## config.mk

```make
export PLATFORM = ihp-sg13g2
export DESIGN_NAME = bounded_updown_counter
export DESIGN_NICKNAME = d
export VERILOG_FILES = /design/src/rtl/counter_pkg.sv /design/src/rtl/tick_prescaler.sv /design/src/rtl/bounded_updown_counter.sv
export SDC_FILE = /design/constraint.sdc
export NUM_CORES = 1
export LEC_CHECK = 0
export BUFFER_PORTS_ARGS = -buffer_cell sg13g2_buf_4
export CAP_MARGIN = 20
export CORE_MARGIN = 22
export CORE_UTILIZATION = 25
export CTS_BUF_LIST = sg13g2_buf_4
export CTS_CLUSTER_SIZE = 8
export DETAILED_ROUTE_END_ITERATION = 10
export PLACE_DENSITY = 0.36
export SYNTH_ARGS = -nofsm -noshare
export SYNTH_HDL_FRONTEND = slang
export SYNTH_SLANG_ARGS = --single-unit
```

## constraint.sdc

```tcl
create_clock -name Clk -period 3 [get_ports Clk]
set_input_delay 0.15 -clock Clk [delete_from_list [all_inputs] [get_ports Clk]]
set_output_delay 0.15 -clock Clk [all_outputs]
set_load 0.005 [all_outputs]
```

## src/rtl/counter_pkg.sv

```systemverilog
// Shared encodings for the bounded up/down counter.
// BMODE selects what happens when a step would cross MIN or MAX.
package counter_pkg;

    localparam logic [1:0] BM_WRAP = 2'b00;  // jump to the opposite bound
    localparam logic [1:0] BM_SAT  = 2'b01;  // stick at the bound being crossed
    localparam logic [1:0] BM_PING = 2'b10;  // bounce and reverse direction
    // 2'b11 is not named; the core handles it the same way as BM_WRAP.

endpackage : counter_pkg

```

## src/rtl/tick_prescaler.sv

```systemverilog
// Tick prescaler: fires one tick every DIV+1 enabled cycles.
// SS=0 freezes the phase so a paused count resumes where it left off.
// clear restarts the phase and blocks the tick in that cycle.
module tick_prescaler #(
    parameter int PRESCALE_W = 8
) (
    input  logic                  Clk,
    input  logic                  RST,
    input  logic                  SS,
    input  logic                  clear,
    input  logic [PRESCALE_W-1:0] DIV,
    output logic                  tick
);

    logic [PRESCALE_W-1:0] pre_q;
    logic [PRESCALE_W-1:0] pre_d;

    // The tick fires in the enabled cycle where the phase reaches DIV.
    assign tick = SS && !clear && (pre_q == DIV);

    // Next phase: clear wins, then advance or restart while enabled.
    always_comb begin
        pre_d = pre_q;
        if (clear) begin
            pre_d = '0;
        end else if (SS) begin
            if (tick) begin
                pre_d = '0;
            end else begin
                pre_d = pre_q + 1'b1;
            end
        end
    end

    // Phase register with asynchronous reset.
    always_ff @(posedge Clk or posedge RST) begin
        if (RST) begin
            pre_q <= '0;
        end else begin
            pre_q <= pre_d;
        end
    end

endmodule : tick_prescaler

```

## src/rtl/bounded_updown_counter.sv

```systemverilog
// Bounded up/down counter with run-time MIN/MAX bounds, programmable step,
// a tick prescaler and selectable boundary behaviour (wrap, saturate,
// ping-pong). Also provides a synchronous load, a one-cycle terminal-count
// pulse and a registered bound-error flag.
module bounded_updown_counter
    import counter_pkg::*;
#(
    parameter int WIDTH      = 8,
    parameter int PRESCALE_W = 8
) (
    input  logic                  Clk,
    input  logic                  RST,
    input  logic [WIDTH-1:0]      MIN,
    input  logic [WIDTH-1:0]      MAX,
    input  logic [WIDTH-1:0]      STEP,
    input  logic [PRESCALE_W-1:0] DIV,
    input  logic                  SS,
    input  logic                  MODE,
    input  logic [1:0]            BMODE,
    input  logic                  LOAD,
    input  logic [WIDTH-1:0]      LOAD_VAL,
    output logic [WIDTH-1:0]      OUT,
    output logic                  TC,
    output logic                  DIR,
    output logic                  ERR
);

    logic [WIDTH-1:0] out_q, out_d;
    logic             tc_q, tc_d;
    logic             dir_q, dir_d;
    logic             err_q, err_d;

    logic             tick;
    logic             is_sat, is_ping;
    logic             dir_eff;
    logic             bound_err;
    logic             tick_ok;
    logic             in_range;

    // Bound arithmetic is done one bit wider so sums never wrap.
    logic [WIDTH:0]   out_x, min_x, max_x, step_x;
    logic [WIDTH:0]   up_sum;      // OUT + STEP
    logic [WIDTH:0]   dn_lim;      // MIN + STEP
    logic             up_ovf, dn_ovf;
    logic [WIDTH-1:0] up_next, dn_next;
    logic [WIDTH-1:0] ping_up_turn, ping_dn_turn;

    tick_prescaler #(
        .PRESCALE_W(PRESCALE_W)
    ) u_prescaler (
        .Clk  (Clk),
        .RST  (RST),
        .SS   (SS),
        .clear(LOAD),
        .DIV  (DIV),
        .tick (tick)
    );

    assign is_sat  = (BMODE == BM_SAT);
    assign is_ping = (BMODE == BM_PING);

    // Ping-pong owns its direction register; the other modes follow MODE.
    assign dir_eff = is_ping ? dir_q : MODE;

    // Ticks are ignored while the bounds are inverted, both in the cycle the
    // inversion appears and while the registered flag is still set.
    assign bound_err = (MIN > MAX);
    assign tick_ok   = tick && !err_q && !bound_err;
    assign in_range  = (out_q >= MIN) && (out_q <= MAX);

    assign out_x  = {1'b0, out_q};
    assign min_x  = {1'b0, MIN};
    assign max_x  = {1'b0, MAX};
    assign step_x = {1'b0, STEP};

    assign up_sum  = out_x + step_x;
    assign dn_lim  = min_x + step_x;
    assign up_ovf  = (up_sum > max_x);
    assign dn_ovf  = (out_x < dn_lim);
    assign up_next = up_sum[WIDTH-1:0];
    assign dn_next = out_q - STEP;

    // Bounce targets: one step back from the bound, clamped to the other one.
    // MAX-STEP < MIN is the same test as MAX < MIN+STEP.
    assign ping_up_turn = (max_x < dn_lim) ? MIN : (MAX - STEP);
    assign ping_dn_turn = (dn_lim > max_x) ? MAX : dn_lim[WIDTH-1:0];

    // Next-state logic: LOAD beats a tick, a tick beats hold.
    always_comb begin
        out_d = out_q;
        tc_d  = 1'b0;
        dir_d = dir_q;
        err_d = bound_err;
        if (LOAD) begin
            out_d = LOAD_VAL;
            dir_d = MODE;
        end else if (tick_ok) begin
            if (!in_range) begin
                out_d = dir_eff ? MIN : MAX;
            end else if (STEP != '0) begin
                if (dir_eff) begin
                    if (is_ping) begin
                        if (out_q == MAX) begin
                            out_d = ping_up_turn;
                            dir_d = 1'b0;
                            tc_d  = 1'b1;
                        end else if (up_ovf) begin
                            out_d = MAX;
                        end else begin
                            out_d = up_next;
                        end
                    end else if (up_ovf) begin
                        if (is_sat) begin
                            out_d = MAX;
                            tc_d  = (out_q != MAX);
                        end else begin
                            out_d = MIN;
                            tc_d  = 1'b1;
                        end
                    end else begin
                        out_d = up_next;
                    end
                end else begin
                    if (is_ping) begin
                        if (out_q == MIN) begin
                            out_d = ping_dn_turn;
                            dir_d = 1'b1;
                            tc_d  = 1'b1;
                        end else if (dn_ovf) begin
                            out_d = MIN;
                        end else begin
                            out_d = dn_next;
                        end
                    end else if (dn_ovf) begin
                        if (is_sat) begin
                            out_d = MIN;
                            tc_d  = (out_q != MIN);
                        end else begin
                            out_d = MAX;
                            tc_d  = 1'b1;
                        end
                    end else begin
                        out_d = dn_next;
                    end
                end
            end
        end
    end

    // Counter state registers with asynchronous reset.
    always_ff @(posedge Clk or posedge RST) begin
        if (RST) begin
            out_q <= '0;
            tc_q  <= 1'b0;
            dir_q <= 1'b1;
            err_q <= 1'b0;
        end else begin
            out_q <= out_d;
            tc_q  <= tc_d;
            dir_q <= dir_d;
            err_q <= err_d;
        end
    end

    assign OUT = out_q;
    assign TC  = tc_q;
    assign DIR = dir_eff;
    assign ERR = err_q;

endmodule : bounded_updown_counter
```

## ihp-sg13g2_excerpts/config.mk

```make
# From ihp-sg13g2/config.mk (excerpt)
# The design's config.mk overrides what is set with ?=.
export DONT_USE_CELLS += \
sg13g2_lgcp_1 \
sg13g2_sighold \
sg13g2_slgcp_1 \
sg13g2_dfrbp_2
export IO_PLACER_V ?= Metal2
export IO_PLACER_H ?= Metal3
export MIN_ROUTING_LAYER    ?= Metal2
export MAX_ROUTING_LAYER    ?= Metal5
```

## ihp-sg13g2_excerpts/tech.lef

```lef
# From ihp-sg13g2/lef/sg13g2_tech.lef (excerpt)
LAYER Metal2
  TYPE ROUTING ;
  DIRECTION VERTICAL ;
  PITCH 0.48 ;
  WIDTH 0.20 ;
END Metal2
LAYER Metal3
  TYPE ROUTING ;
  DIRECTION HORIZONTAL ;
  PITCH 0.42 ;
  WIDTH 0.20 ;
END Metal3
LAYER Metal4
  TYPE ROUTING ;
  DIRECTION VERTICAL ;
  PITCH 0.48 ;
  WIDTH 0.20 ;
END Metal4
LAYER Metal5
  TYPE ROUTING ;
  DIRECTION HORIZONTAL ;
  PITCH 0.42 ;
  WIDTH 0.20 ;
END Metal5
# From ihp-sg13g2/lef/sg13g2_stdcell.lef (excerpt)
SITE CoreSite
  CLASS CORE ;
  SIZE 0.48 BY 3.78 ;
END CoreSite
```

## ihp-sg13g2_excerpts/setRC.tcl

```tcl
# From ihp-sg13g2/setRC.tcl (excerpt)
# Resistance in kohm and capacitance in pF, per um of wire. Final timing uses extracted values instead.
set_layer_rc -layer Metal2 -resistance 2.53519E-03 -capacitance 1.69121E-04
set_layer_rc -layer Metal3 -resistance 1.54329E-03 -capacitance 1.82832E-04
set_layer_rc -layer Metal4 -resistance 6.31424E-04 -capacitance 1.66454E-04
set_layer_rc -layer Metal5 -resistance 6.84051E-04 -capacitance 8.57431E-05
set_wire_rc -signal -resistance 2.07259E-03 -capacitance 1.73072E-04
set_wire_rc -clock -resistance 2.48603E-03 -capacitance 1.44812E-04
```

## ihp-sg13g2_excerpts/cells.lib

```liberty
/* Excerpt of the cell library that the flow read, with its values unchanged. Cells: for some kinds
   of gate, the type with the most total area after synthesis (run 1). It also covers part of the
   worst setup path after synthesis (run 1). Delay tables are given for some arcs of that path, cut
   to the rows and columns near its slews and loads. Of an arc's conditions, only those that set its
   delay on the path are kept. The other tables are samples, cut to their first index points. Other
   cells, attributes and tables are omitted. */
/* ihp-sg13g2/lib/sg13g2_stdcell_typ_1p20V_25C.lib */
library (sg13g2_stdcell_typ_1p20V_25C) {
  delay_model : table_lookup;
  capacitive_load_unit (1,pf);
  leakage_power_unit : "1pW";
  time_unit : "1ns";
  voltage_unit : "1V";
  input_threshold_pct_fall : 50;
  input_threshold_pct_rise : 50;
  nom_temperature : 25;
  nom_voltage : 1.2;
  output_threshold_pct_fall : 50;
  output_threshold_pct_rise : 50;
  slew_lower_threshold_pct_fall : 20;
  slew_lower_threshold_pct_rise : 20;
  slew_upper_threshold_pct_fall : 80;
  slew_upper_threshold_pct_rise : 80;
  operating_conditions (sg13g2_stdcell_typ_1p20V_25C) {
    process : 1;
    temperature : 25;
    voltage : 1.2;
  }
  lu_table_template (TIMING_DELAY_7x7ds1) {
    variable_1 : input_net_transition;
    variable_2 : total_output_net_capacitance;
  }
  power_lut_template (passive_POWER_7x1ds1) {
    variable_1 : input_transition_time;
  }
  cell (sg13g2_a221oi_1) {
    area : 14.5152;
    pin (Y) {
      direction : "output";
      function : "!((A1*A2)+(B1*B2)+C1)";
      timing () {
        related_pin : "B2";
        timing_sense : negative_unate;
        timing_type : combinational;
        when : "(A1 * !A2 * B1 * !C1)";
        cell_rise (TIMING_DELAY_7x7ds1) {
          index_1 ("0.0186, 0.0966, 0.174");
          index_2 ("0.001, 0.0234, 0.039");
          values ( \
            "0.107336, 0.3069, 0.444153", \
            "0.136267, 0.33759, 0.475176", \
            "0.157489, 0.364341, 0.502094" \
          );
        }
      }
    }
    pin (A1) {
      direction : "input";
      capacitance : 0.00296655;
    }
    pin (A2) {
      direction : "input";
      capacitance : 0.00300247;
    }
    pin (B1) {
      direction : "input";
      capacitance : 0.00292453;
    }
    pin (B2) {
      direction : "input";
      capacitance : 0.00302059;
    }
    pin (C1) {
      direction : "input";
      capacitance : 0.0028559;
    }
  }
  cell (sg13g2_and4_2) {
    area : 16.3296;
    pin (X) {
      direction : "output";
      function : "(A*B*C*D)";
      timing () {
        related_pin : "D";
        timing_sense : positive_unate;
        timing_type : combinational;
        cell_fall (TIMING_DELAY_7x7ds1) {
          index_1 ("0.0186, 0.0966");
          index_2 ("0.001, 0.0468");
          values ( \
            "0.0879624, 0.156384", \
            "0.129998, 0.198874" \
          );
        }
      }
    }
    pin (A) {
      direction : "input";
      capacitance : 0.00237367;
    }
    pin (B) {
      direction : "input";
      capacitance : 0.00249258;
    }
    pin (C) {
      direction : "input";
      capacitance : 0.00249039;
    }
    pin (D) {
      direction : "input";
      capacitance : 0.0024971;
    }
  }
  cell (sg13g2_dfrbpq_1) {
    area : 48.9888;
    cell_leakage_power : 510.516;
    pin (Q) {
      direction : "output";
      function : "IQ";
    }
    pin (CLK) {
      direction : "input";
      capacitance : 0.00276968;
      internal_power () {
        rise_power (passive_POWER_7x1ds1) {
          index_1 ("0.0186, 0.0966");
          values ( \
            "0.0110468, 0.0106605" \
          );
        }
      }
    }
    pin (D) {
      direction : "input";
      capacitance : 0.00141962;
    }
    pin (RESET_B) {
      direction : "input";
      capacitance : 0.00508666;
    }
    ff (IQ,IQN) {
      clear : "RESET_B'";
      clocked_on : "CLK";
      next_state : "D";
    }
  }
  cell (sg13g2_mux2_1) {
    area : 18.144;
    cell_leakage_power : 246.339;
    pin (X) {
      direction : "output";
      function : "(!S*A0)+(S*A1)";
    }
    pin (A0) {
      direction : "input";
      capacitance : 0.00278055;
    }
    pin (A1) {
      direction : "input";
      capacitance : 0.00288461;
    }
    pin (S) {
      direction : "input";
      capacitance : 0.00505031;
    }
  }
  cell (sg13g2_nand2_1) {
    area : 7.2576;
    cell_leakage_power : 81.2456;
    pin (Y) {
      direction : "output";
      function : "!(A*B)";
    }
    pin (A) {
      direction : "input";
      capacitance : 0.00288593;
    }
    pin (B) {
      direction : "input";
      capacitance : 0.00297812;
    }
  }
  cell (sg13g2_nand3b_1) {
    area : 12.7008;
    pin (Y) {
      direction : "output";
      function : "!(!A_N*B*C)";
      timing () {
        related_pin : "A_N";
        timing_sense : positive_unate;
        timing_type : combinational;
        cell_fall (TIMING_DELAY_7x7ds1) {
          index_1 ("0.0186, 0.0966");
          index_2 ("0.001, 0.0234");
          values ( \
            "0.0761481, 0.214057", \
            "0.107709, 0.245637" \
          );
        }
      }
    }
    pin (A_N) {
      direction : "input";
      capacitance : 0.00222256;
    }
    pin (B) {
      direction : "input";
      capacitance : 0.00297309;
    }
    pin (C) {
      direction : "input";
      capacitance : 0.00298984;
    }
  }
  cell (sg13g2_nor2_1) {
    area : 7.2576;
    pin (Y) {
      direction : "output";
      function : "!(A+B)";
      timing () {
        related_pin : "A";
        timing_sense : negative_unate;
        timing_type : combinational;
        cell_rise (TIMING_DELAY_7x7ds1) {
          index_1 ("0.0186, 0.0966");
          index_2 ("0.001, 0.0234");
          values ( \
            "0.0419479, 0.172917", \
            "0.0656106, 0.20404" \
          );
        }
      }
    }
    pin (A) {
      direction : "input";
      capacitance : 0.00304068;
    }
    pin (B) {
      direction : "input";
      capacitance : 0.00291906;
    }
  }
  cell (sg13g2_o21ai_1) {
    area : 9.072;
    cell_leakage_power : 126.64;
    pin (Y) {
      direction : "output";
      function : "!((A1+A2)*B1)";
      timing () {
        related_pin : "A2";
        timing_sense : negative_unate;
        timing_type : combinational;
        cell_rise (TIMING_DELAY_7x7ds1) {
          index_1 ("0.0186, 0.0966");
          index_2 ("0.001, 0.0234");
          values ( \
            "0.0584838, 0.216364", \
            "0.0878974, 0.251992" \
          );
        }
      }
    }
    pin (A1) {
      direction : "input";
      capacitance : 0.00337155;
    }
    pin (A2) {
      direction : "input";
      capacitance : 0.0033406;
    }
    pin (B1) {
      direction : "input";
      capacitance : 0.00320963;
    }
  }
  cell (sg13g2_xor2_1) {
    area : 14.5152;
    pin (X) {
      direction : "output";
      function : "(A^B)";
      timing () {
        related_pin : "A";
        timing_sense : positive_unate;
        timing_type : combinational;
        when : "!B";
        cell_fall (TIMING_DELAY_7x7ds1) {
          index_1 ("0.0966, 0.174, 0.3294");
          index_2 ("0.001, 0.0234");
          values ( \
            "0.116582, 0.179129", \
            "0.136023, 0.200303", \
            "0.163493, 0.231387" \
          );
        }
      }
    }
    pin (A) {
      direction : "input";
      capacitance : 0.00574527;
    }
    pin (B) {
      direction : "input";
      capacitance : 0.00513561;
    }
  }
}
```

# Cells and area after synthesis (run 1), for the excerpt's cell types
[synth_cells_by_type]
columns = ["lib_cell", "count", "area_um2"]
rows = [
  ["dfrbpq_1", 19, 930.8],
  ["o21ai_1", 69, 626.0],
  ["mux2_1", 34, 616.9],
  ["nand2_1", 72, 522.5],
  ["nor2_1", 71, 515.3],
  ["xor2_1", 29, 420.9],
  ["a221oi_1", 23, 333.8],
  ["nand3b_1", 9, 114.3],
  ["and4_2", 1, 16.3],
  ["types not in the excerpt (29)", 381, 3878.4],
  ["all cells", 708, 7975.3],
]

# Worst setup path after synthesis (run 1), arc by arc
# Ideal clock, no wire load.
[synth_path_start]
kind = "register -> register"
launch_clock_arrival_ns = 0.0000
[synth_path_arcs]
columns = ["lib_cell", "arc", "edge_in_out", "input_transition_ns", "fanout", "output_load_pF", "cell_delay_ns"]
rows = [
  ["dfrbpq_1", "CLK -> Q", "rise -> rise", 0.0000, 2, 0.0077, 0.1667],
  ["buf_2", "A -> X", "rise -> rise", 0.0427, 7, 0.0289, 0.1106],
  ["a21oi_1", "B1 -> Y", "rise -> fall", 0.0698, 1, 0.0030, 0.0425],
  ["a221oi_1", "B2 -> Y", "fall -> rise", 0.0462, 2, 0.0114, 0.2106],
  ["a21oi_2", "A1 -> Y", "rise -> fall", 0.2105, 3, 0.0177, 0.1371],
  ["xor2_1", "A -> X", "fall -> fall", 0.1001, 3, 0.0081, 0.1373],
  ["or2_1", "B -> X", "fall -> fall", 0.0857, 1, 0.0032, 0.1198],
  ["o21ai_1", "A2 -> Y", "fall -> rise", 0.0297, 2, 0.0062, 0.0996],
  ["nand4_1", "B -> Y", "rise -> fall", 0.1020, 1, 0.0024, 0.1103],
  ["and4_2", "D -> X", "fall -> fall", 0.0744, 4, 0.0148, 0.1387],
  ["nor2_1", "A -> Y", "fall -> rise", 0.0416, 2, 0.0083, 0.0923],
  ["or3_1", "A -> X", "rise -> rise", 0.0960, 1, 0.0039, 0.1138],
  ["buf_4", "A -> X", "rise -> rise", 0.0303, 5, 0.0176, 0.0907],
  ["mux2_1", "S -> X", "rise -> fall", 0.0354, 1, 0.0030, 0.1516],
  ["a221oi_1", "B2 -> Y", "fall -> rise", 0.0366, 1, 0.0030, 0.1323],
  ["a221oi_1", "A2 -> Y", "rise -> fall", 0.1086, 1, 0.0022, 0.0977],
  ["nand3b_1", "A_N -> Y", "fall -> fall", 0.0698, 1, 0.0014, 0.0995],
]
[synth_path_end]
arrival_time_ns = 2.0511
required_ns = 2.8744
setup_slack_ns = 0.8233

==> results.toml, run 1 <==
[power_and_ir_drop]
p_per_area_mw_per_mm2 = 189
irDropWorstVdd_v = 0.00256
leakage_uw = 1.45

[cells_and_area]
area_growth_pct = 9.49
drive_above_1_share_pct = 10.6
antennaDiodeCount = 0
fin_nets = 829

[logic_synthesis]
post_synth_num_cell_types = 38
seq_area_frac_synth_pct = 11.7
syn_area_mm2 = 0.00798
yosys_warnings = 1
syn_nets = 755
synth_top_flop_cell = "dfrbpq_1"
synth-seq-cells = 19
syn_avg_cell_area_um2 = 11.3
synthCells = 708

[setup_path]
cp_data_arrival_time_ps = 2790
cp_max_fo = 8
critPathRequiredTime_ps = 3040
start_kind = "flop"
crit_path_end_kind = "flop"
worst_r2r_path_depth = 14
critPathKind = "flop to flop"

[timing]
drv_fanout = 0
finalMaxSlewViolations = 0
period_minus_slack_ps = 2750
period_share_pct = 91.5
whs_ps = 119
skew_ps = 4.31
finalSetupViolations = 0
hold_viol_final = 0
rsz0062_at_grt = "false"
fmax_mhz = 364
setup_tns_ps = 0
slew_headroom_pct = 84.7
worstMarginPinSlew_ps = 383

[global_routing]
antenna_found_initial = 0
overflow = 0
grt_pass1_wl_mm = 38.0
grt.total_usage_pct = 6.86
grt_max_degree = 9
first_global_vias = 5154

[placement]
port_buffers = 57
dp_hpwl_mm = 21.9
gp_congestion = 0.491

[clock_tree]
clk_latency_ps = 190
cts_tree = "done"
clk_pin_slew_ps = 50
hold_buffers = 0
ctsHtreeMaxLevel = 2
clkSinkCount = 19
cts_made_buffers = 5
cts-root-buf = "buf_4"
cts_buffer_depth = 2

[route]
viasPerCell = 6.65
totalWireLength_mm = 25.8
vias = 5195
drt.antenna.violating_nets = 0
drtPass1Iterations = 4
first_iter_violations = 240
drc_errors = 0
routedWlPerCell_um = 33.1

[floorplanning]
core_area_mm2 = 0.0316
row_count = 47
boundaryPins = 58
fp.dieH_um = 223
start_util_pct = 25.2
die_area_mm2 = 0.0496
die_w_um = 223
tap_cells = 0

[flow_run]
maxCapViolations = 0

[worst_hold_path]
min_path_type = "input port to flop"
whs_path_depth = 2

[outcome]
status = "finished clean"
[final timing paths]
path	slack (ps)	end	startpoint
max	250	OUT[3]	OUT[0]
min	120	u_prescaler.pre_q[0]	LOAD
max reg2reg	250	OUT[3]	OUT[0]
min reg2reg	350	u_prescaler.pre_q[7]	u_prescaler.pre_q[7]
max in group asynchronous	2410	OUT[7]	RST
min in group asynchronous	260	u_prescaler.pre_q[1]	RST
[cells in the mapped netlist, types with 4 or more instances]
library cell  instances  area [µm²]
nand2_1              72         523
nor2_1               71         515
o21ai_1              69         626
a21oi_1              50         454
buf_1                41         298
inv_1                37         201
mux2_1               34         617
xnor2_1              34         494
nor3_1               30         272
xor2_1               29         421
nor2b_1              25         227
a221oi_1             23         334
a22oi_1              20         217
dfrbpq_1             19         931
nand2b_1             18         163
nand3_1              16         145
a21o_1               14         178
nand4_1              13         142
and2_1               12         109
or2_1                10        90.7
buf_2                 9        81.6
nand3b_1              9         114
buf_4                 8         116
nor4_1                8        87.1
or3_1                 7        88.9
a21oi_2               5        72.6
buf_8                 5         118
and3_1                4        50.8
or4_1                 4        58.1
[timing repair]
action	CTS	global route
resized for setup	0	1
setup buffers	0	3
setup endpoints to repair	0	1
[stage by stage]
step	instance area [µm²]	setup WS [ps]	std cells	power [µW]	utilization, %
2_1_floorplan	7980	823	708	1200	-
4_1_cts	8710	190	778	1640	27.5
5_1_grt	8730	78.5	781	1780	27.6
3_5_place_dp	8630	6.73	772	1510	27.3
6_report	8730	255	781	1650	27.6
3_3_place_gp	8630	28.6	772	1510	27.3
[report_power, final]
group	internal (µW)	switching [µW]
Sequential	385	47.9
Combinational	466	617
Clock	62.5	67.5
[cell type report]
| type | count | area, µm² |
|---|---|---|
| Inverter | 38 | 209 |
| Timing Repair Buffer | 132 | 1380 |
| Sequential cell | 19 | 931 |
| Multi-Input combinational cell | 586 | 6130 |
| Clock buffer | 5 | 72.6 |
| Clock inverter | 1 | 5.44 |
| Fill cell | 2277 | 22900 |
[worst max-delay path, cell delays in order (launching register included)]
cell      delay, ps
dfrbpq_1        280
nand3_1         150
a221oi_1        280
xnor2_1         210
a221oi_1        230
o21ai_1         160
nand4_1          90
and4_2          240
a21oi_1          80
nor3_2          200
buf_2           190
and3_1          150
a221oi_1         40
mux2_1          160
a221oi_1        140
[cells in the final DEF, fill, tap and decap left out]
master    instances
nand2b_1         18
buf_2             6
nor2_1           71
nand2_2           1
and3_1            4
nor3_1           30
nand3b_1          9
a21o_1           14
a21oi_1          50
nor4_2            1
xnor2_1          34
or2_1            10
or3_1             7
and4_2            1
buf_1            69
a21oi_2           5
nor2b_2           2
o21ai_1          69
nor3_2            2
a22oi_1          20
nand4_1          13
nor2b_1          25
buf_4            62
dfrbpq_1         19
xor2_1           29
nor4_1            8
and2_1           12
and3_2            1
a21o_2            1
inv_2             1
or4_1             4
mux2_1           34
nand3_1          16
a221oi_1         23
nand2_1          72
inv_1            38
[sequential cells by signal (all words and copies together), names as in the netlist]
register	count
OUT	8
dir_q	1
TC	1
u_prescaler.pre_q	8
ERR	1
[logic make-up (layout without fill, tap and decap cells)]
logic type             after synthesis  in the layout  synth area share [%]
XOR/XNOR                            63             63                  11.5
buffers and inverters              103            176                  11.4
multiplexers                        34             34                  7.74
flip-flops                          19             19                  11.7
AND/OR/NAND/NOR                    307            307                  33.9
AO/OA/AOI/OAI                      182            182                  23.8
[metal layers]
layer | global-route usage (%) | wire length (µm) | vias up
Metal1 | - | - | 2612
Metal2 | 16.0 | 12800 | 2480
Metal3 | 11.8 | 12400 | 103
Metal4 | 0.0908 | 602 | 0
Metal5 | 0 | 0 | -
No activity file was read; power rests on OpenSTA's default activity.
==> run 2, diff against run 1 <==
--- a/config.mk
+++ b/config.mk
@@ -9,7 +9,6 @@
 export CAP_MARGIN = 20
 export CORE_MARGIN = 22
 export CORE_UTILIZATION = 25
-export CTS_BUF_LIST = sg13g2_buf_4
 export CTS_CLUSTER_SIZE = 8
 export DETAILED_ROUTE_END_ITERATION = 10
 export PLACE_DENSITY = 0.36
==> results.toml, run 2 (synthesized netlist as in run 1, its figures left out) <==
[global_routing]
metal3_usage_pct = 11.8
grt_pass1_wl_mm = 38.0
use_metal2_pct = 16.0
grt.total_usage_pct = 6.86
overflow = 0
grt.busiest_layer = "Metal2"
first_global_vias = 5152
grt_max_degree = 9
antenna_found_initial = 0
grt_util_metal4_pct = 0.0908

[route]
routedWlPerCell_um = 33.0
totalWireLength_mm = 25.8
drc_errors = 0
viasPerCell = 6.61
drt.antenna.violating_nets = 0
vias = 5163
drtPass1Iterations = 4
first_iter_violations = 229

[power_and_ir_drop]
leakage_uw = 1.45
p_per_area_mw_per_mm2 = 196
irDropWorstVdd_v = 0.00205

[cells_and_area]
drive_above_1_share_pct = 10.6
mostFrequentLayoutCells = "nand2_1, nor2_1, o21ai_1, buf_1, buf_4"
area_growth_pct = 10.1
multi_input_area_mm2 = 0.00613
fin_util_pct = 27.7
final_common_cell = "nand2_1"
register_area_um2 = 931
antennaDiodeCount = 0
stdcell_count = 781
fillers = 2274
fin_nets = 829

[worst_hold_path]
min_path_type = "input port to flop"

[timing]
finalSetupViolations = 0
setup_tns_ps = 0
drv_fanout = 0
period_share_pct = 92.7
hold_viol_final = 0
whs_ps = 168
rsz0062_at_grt = "false"
slew_headroom_pct = 84.6
finalMaxSlewViolations = 0
worstMarginPinSlew_ps = 387
fmax_mhz = 360
skew_ps = 2.70
period_minus_slack_ps = 2780

[setup_path]
crit_chain = "nand3_1, a221oi_1, a21oi_2, xor2_1, or2_1, o21ai_1, nand4_1, and4_2, a21oi_1, or3_1, mux2_1, a221oi_1, a221oi_1, nand3b_1"
crit_path_end_kind = "flop"
crit_path_max_incr_delay_ps = 280
critPathKind = "flop to flop"
critPathTopFamily = "compound AO/OA/AOI/OAI gates"
cp_data_arrival_time_ps = 2800
cp_slowest_cell = "dfrbpq_1"
start_kind = "flop"
cp_common_cell = "a221oi_1"
critPathRequiredTime_ps = 3020
critPathBufInv = 0
cp_max_fo = 7

[placement]
dpl.cell_count = 772
dp_hpwl_mm = 21.9
port_buffers = 57
gp_congestion = 0.491

[clock_tree]
ctsHtreeMaxLevel = 2
clk_latency_ps = 140
clkSinkCount = 19
cts_buffer_depth = 2
cts_tree = "done"
cts_made_buffers = 5
cts-root-buf = "buf_8"
clk_pin_slew_ps = 30

[floorplanning]
fp.dieH_um = 223
tap_cells = 0
die_area_mm2 = 0.0496
core_area_mm2 = 0.0316
start_util_pct = 25.2
die_w_um = 223
boundaryPins = 58
row_count = 47

[outcome]
status = "finished clean"

[flow_run]
maxCapViolations = 0
## run 2: what timing repair did
item | CTS | global route
setup endpoints to repair | 0 | 3
hold buffers | 0 | 0
resized for setup | 0 | 1
setup buffers | 0 | 3
## run 2: power by group
group          switching (µW)  internal [µW]
registers                47.8            387
clock network            77.0            124
logic                     618            466
total                     743            977
## run 2: metrics by stage
stage          area [µm²]  total power [µW]  setup slack (ps)
6_report             8780              1720               220
5_1_grt              8780              1850              82.5
4_1_cts              8750              1720               147
3_5_place_dp         8630              1510              6.73
3_3_place_gp         8630              1510              28.6
2_1_floorplan        7980              1200               823
## run 2: routing by layer
| layer | wire, µm | part of all wire, % | vias up |
|---|---|---|---|
| Metal4 | 939 | 3.6 | 0 |
| Metal3 | 12400 | 48 | 105 |
| Metal2 | 12400 | 48 | 2447 |
| Metal1 | - | - | 2611 |
| Metal5 | 0 | 0 | - |
## run 2: final cells by class
cell class                 instances  area share (%)
multi-input combinational        586            69.9
timing repair buffer             132            15.8
sequential                        19            10.6
inverter                          38            2.38
clock buffer                       5            1.34
clock inverter                     1          0.0620
## run 2: worst paths after layout
path	from	end	slack, ps	cells past startpoint
max reg2reg	OUT[0]	OUT[2]	220	14
max	OUT[0]	OUT[2]	220	14
min in group asynchronous	RST	u_prescaler.pre_q[2]	310	2
min reg2reg	u_prescaler.pre_q[7]	u_prescaler.pre_q[7]	340	2
min	LOAD	u_prescaler.pre_q[0]	170	2
max in group asynchronous	RST	OUT[7]	2370	3
==> run 3, diff against run 2 <==
--- a/config.mk
+++ b/config.mk
@@ -5,13 +5,16 @@
 export SDC_FILE = /design/constraint.sdc
 export NUM_CORES = 1
 export LEC_CHECK = 0
+export ABC_AREA = 1
 export BUFFER_PORTS_ARGS = -buffer_cell sg13g2_buf_4
 export CAP_MARGIN = 20
+export CELL_PAD_IN_SITES_DETAIL_PLACEMENT = 1
+export CELL_PAD_IN_SITES_GLOBAL_PLACEMENT = 2
 export CORE_MARGIN = 22
 export CORE_UTILIZATION = 25
 export CTS_CLUSTER_SIZE = 8
 export DETAILED_ROUTE_END_ITERATION = 10
-export PLACE_DENSITY = 0.36
+export PLACE_DENSITY = 0.59
 export SYNTH_ARGS = -nofsm -noshare
 export SYNTH_HDL_FRONTEND = slang
 export SYNTH_SLANG_ARGS = --single-unit
==> results.toml, run 3 <==
[global_routing]
overflow = 0
first_global_vias = 5219
grt.total_usage_pct = 7.30
antenna_found_initial = 0
grt_pass1_wl_mm = 37.6
grt_max_degree = 9

[clock_tree]
cts_made_buffers = 5
cts_resized = 0
cts_buffer_depth = 2
clk_pin_slew_ps = 30
clk_latency_ps = 140
postCtsSetupBuffers = 0
cts_tree = "done"
cts-root-buf = "buf_8"
ctsHtreeMaxLevel = 2
clkSinkCount = 19
hold_buffers = 0

[setup_path]
crit_path_end_kind = "flop"
crit_chain = "buf_4, buf_1, nor2_1, o21ai_1, nand2_2, nand2_2, nand2_2, nand2_2, nand2_2, nand2_2, nand2_2, nand2_2, nand2_2, nand2_2, xnor2_1, nand2_1, nand2_1, nand2_2, buf_1, nand2_2, nand3_1, a21oi_1, nand2_1, a21oi_2"
start_kind = "input port"
rrSetupSlack_ps = 650
critPathRequiredTime_ps = 3020
cp_max_fo = 8
r2r_end = "OUT[6]"
cp_slowest_cell = "o21ai_1"
critPathBufInv = 3
crit_path_max_incr_delay_ps = 220
critPathTopFamily = "simple AND/OR/NAND/NOR gates"
critPathKind = "input port to flop"
cp_common_cell = "nand2_2"
worst_r2r_path_depth = 14
r2r_start = "OUT[1]"
cp_data_arrival_time_ps = 2480

[logic_synthesis]
synth_top_flop_cell = "dfrbpq_1"
synthCells = 721
netlist.area_leader.share_pct = 20.0
syn_area_mm2 = 0.00729
syn_nets = 768
seq_area_frac_synth_pct = 12.8
synthTopCellsByArea = "nand2_1, dfrbpq_1, nor2_1"
yosys_warnings = 1
syn_avg_cell_area_um2 = 10.1
ys_top_cells_by_count = "nand2_1, nor2_1, inv_1, a21oi_1, nand3_1"
synth.most_common_cell = "nand2_1"
post_synth_num_cell_types = 32
synth-seq-cells = 19
netlist.top_cell.by_area = "nand2_1"

[floorplanning]
row_count = 44
die_w_um = 215
core_area_mm2 = 0.0283
start_util_pct = 25.7
fp.dieH_um = 215
die_area_mm2 = 0.0461
boundaryPins = 58
tap_cells = 0

[route]
routedWlPerCell_um = 32.3
vias = 4775
viasPerCell = 6.18
totalWireLength_mm = 25.0
drc_errors = 0
first_iter_violations = 195
drt.antenna.violating_nets = 0
drtPass1Iterations = 4

[timing]
worstMarginPinSlew_ps = 274
period_minus_slack_ps = 2460
period_share_pct = 82.0
skew_ps = 2.16
setup_tns_ps = 0
drv_fanout = 0
fmax_mhz = 407
setup_slack_ps = 541
finalMaxSlewViolations = 0
slew_headroom_pct = 89.1
finalSetupViolations = 0
hold_viol_final = 0
rsz0062_at_grt = "false"

[worst_hold_path]
min_to = "dir_q"
min_path_type = "input port to flop"
min-delay-start = "MODE"
whs_path_depth = 4

[placement]
gp_congestion = 0.506
dpl_worst_slack_ps = 319
placed_area_mm2 = 0.00768
port_buffers = 57
dp_hpwl_mm = 21.7

[cells_and_area]
drive_above_1_share_pct = 13.5
area_growth_pct = 7.07
fillers = 2317
post-route-cell-area_mm2 = 0.00781
fin_nets = 821
fin_util_pct = 27.5
antennaDiodeCount = 0
mostFrequentLayoutCells = "nand2_1, nor2_1, inv_1"
final_common_cell = "nand2_1"

[power_and_ir_drop]
irDropWorstVdd_v = 0.00189
p_per_area_mw_per_mm2 = 176
leakage_uw = 1.23

[flow_run]
maxCapViolations = 0

[outcome]
status = "finished clean"
-- run 3: through the flow --
step	hold slack [ps]	total power, µW	instances
after floorplan	270	949	721
after global placement	282	1180	767
after detailed placement	285	1180	767
after CTS	253	1390	773
after global routing	263	1500	773
final	255	1370	773
-- run 3: kinds of logic (layout without fill, tap and decap cells) --
logic type | Yosys count | in the layout | synth area share, %
AOI/OAI and AO/OA | 122 | 122 | 16.9
xor gates and xnor gates | 49 | 49 | 9.76
buffers and inverters | 118 | 170 | 15.0
DFF | 19 | 19 | 12.8
and+or+nand+nor | 413 | 413 | 45.6
-- run 3: worst max-delay path by stage --
stage            start      to  slack, ps  cells after the start
4_1_cts        STEP[1]  OUT[0]        480                     25
6_report       STEP[1]  OUT[4]        540                     24
3_3_place_gp   STEP[1]  OUT[5]        360                     25
2_1_floorplan  STEP[0]  OUT[2]       1100                     24
5_1_grt        STEP[1]  OUT[0]        140                     25
3_5_place_dp   STEP[1]  OUT[0]        320                     25
-- run 3: power by group --
part	switching [µW]	internal, µW
combinational	506	277
clock	71.4	124
sequential	23.6	370
-- run 3: metal layers --
metal	up-vias	global-route usage (%)	share of wire (%)	wire, µm
Metal2	2279	15.9	46	11500
Metal1	2425	-	-	-
Metal5	-	0	0	0
Metal4	0	0	1.6	402
Metal3	71	13.5	52	13000
-- run 3: final cells by class --
class	instances	area, µm²	area share, %
inverter	73	412	5.28
multi-input combinational	584	5270	67.5
sequential	19	931	11.9
clock buffer	5	118	1.51
timing repair buffer	91	1070	13.8
clock inverter	1	5.44	0.0697
-- run 3: worst reg2reg max path: stages (launching register included) --
cell and delay (ps):
dfrbpq_1 240, buf_1 170, inv_1 160, a22oi_1 210, nand4_1 130, nand3b_1 230
nor2_2 290, inv_2 170, nand3_1 180, nor2_1 70, nor2_1 70, nand3_1 80
nand2_1 80, nand2_1 70, a21oi_1 70
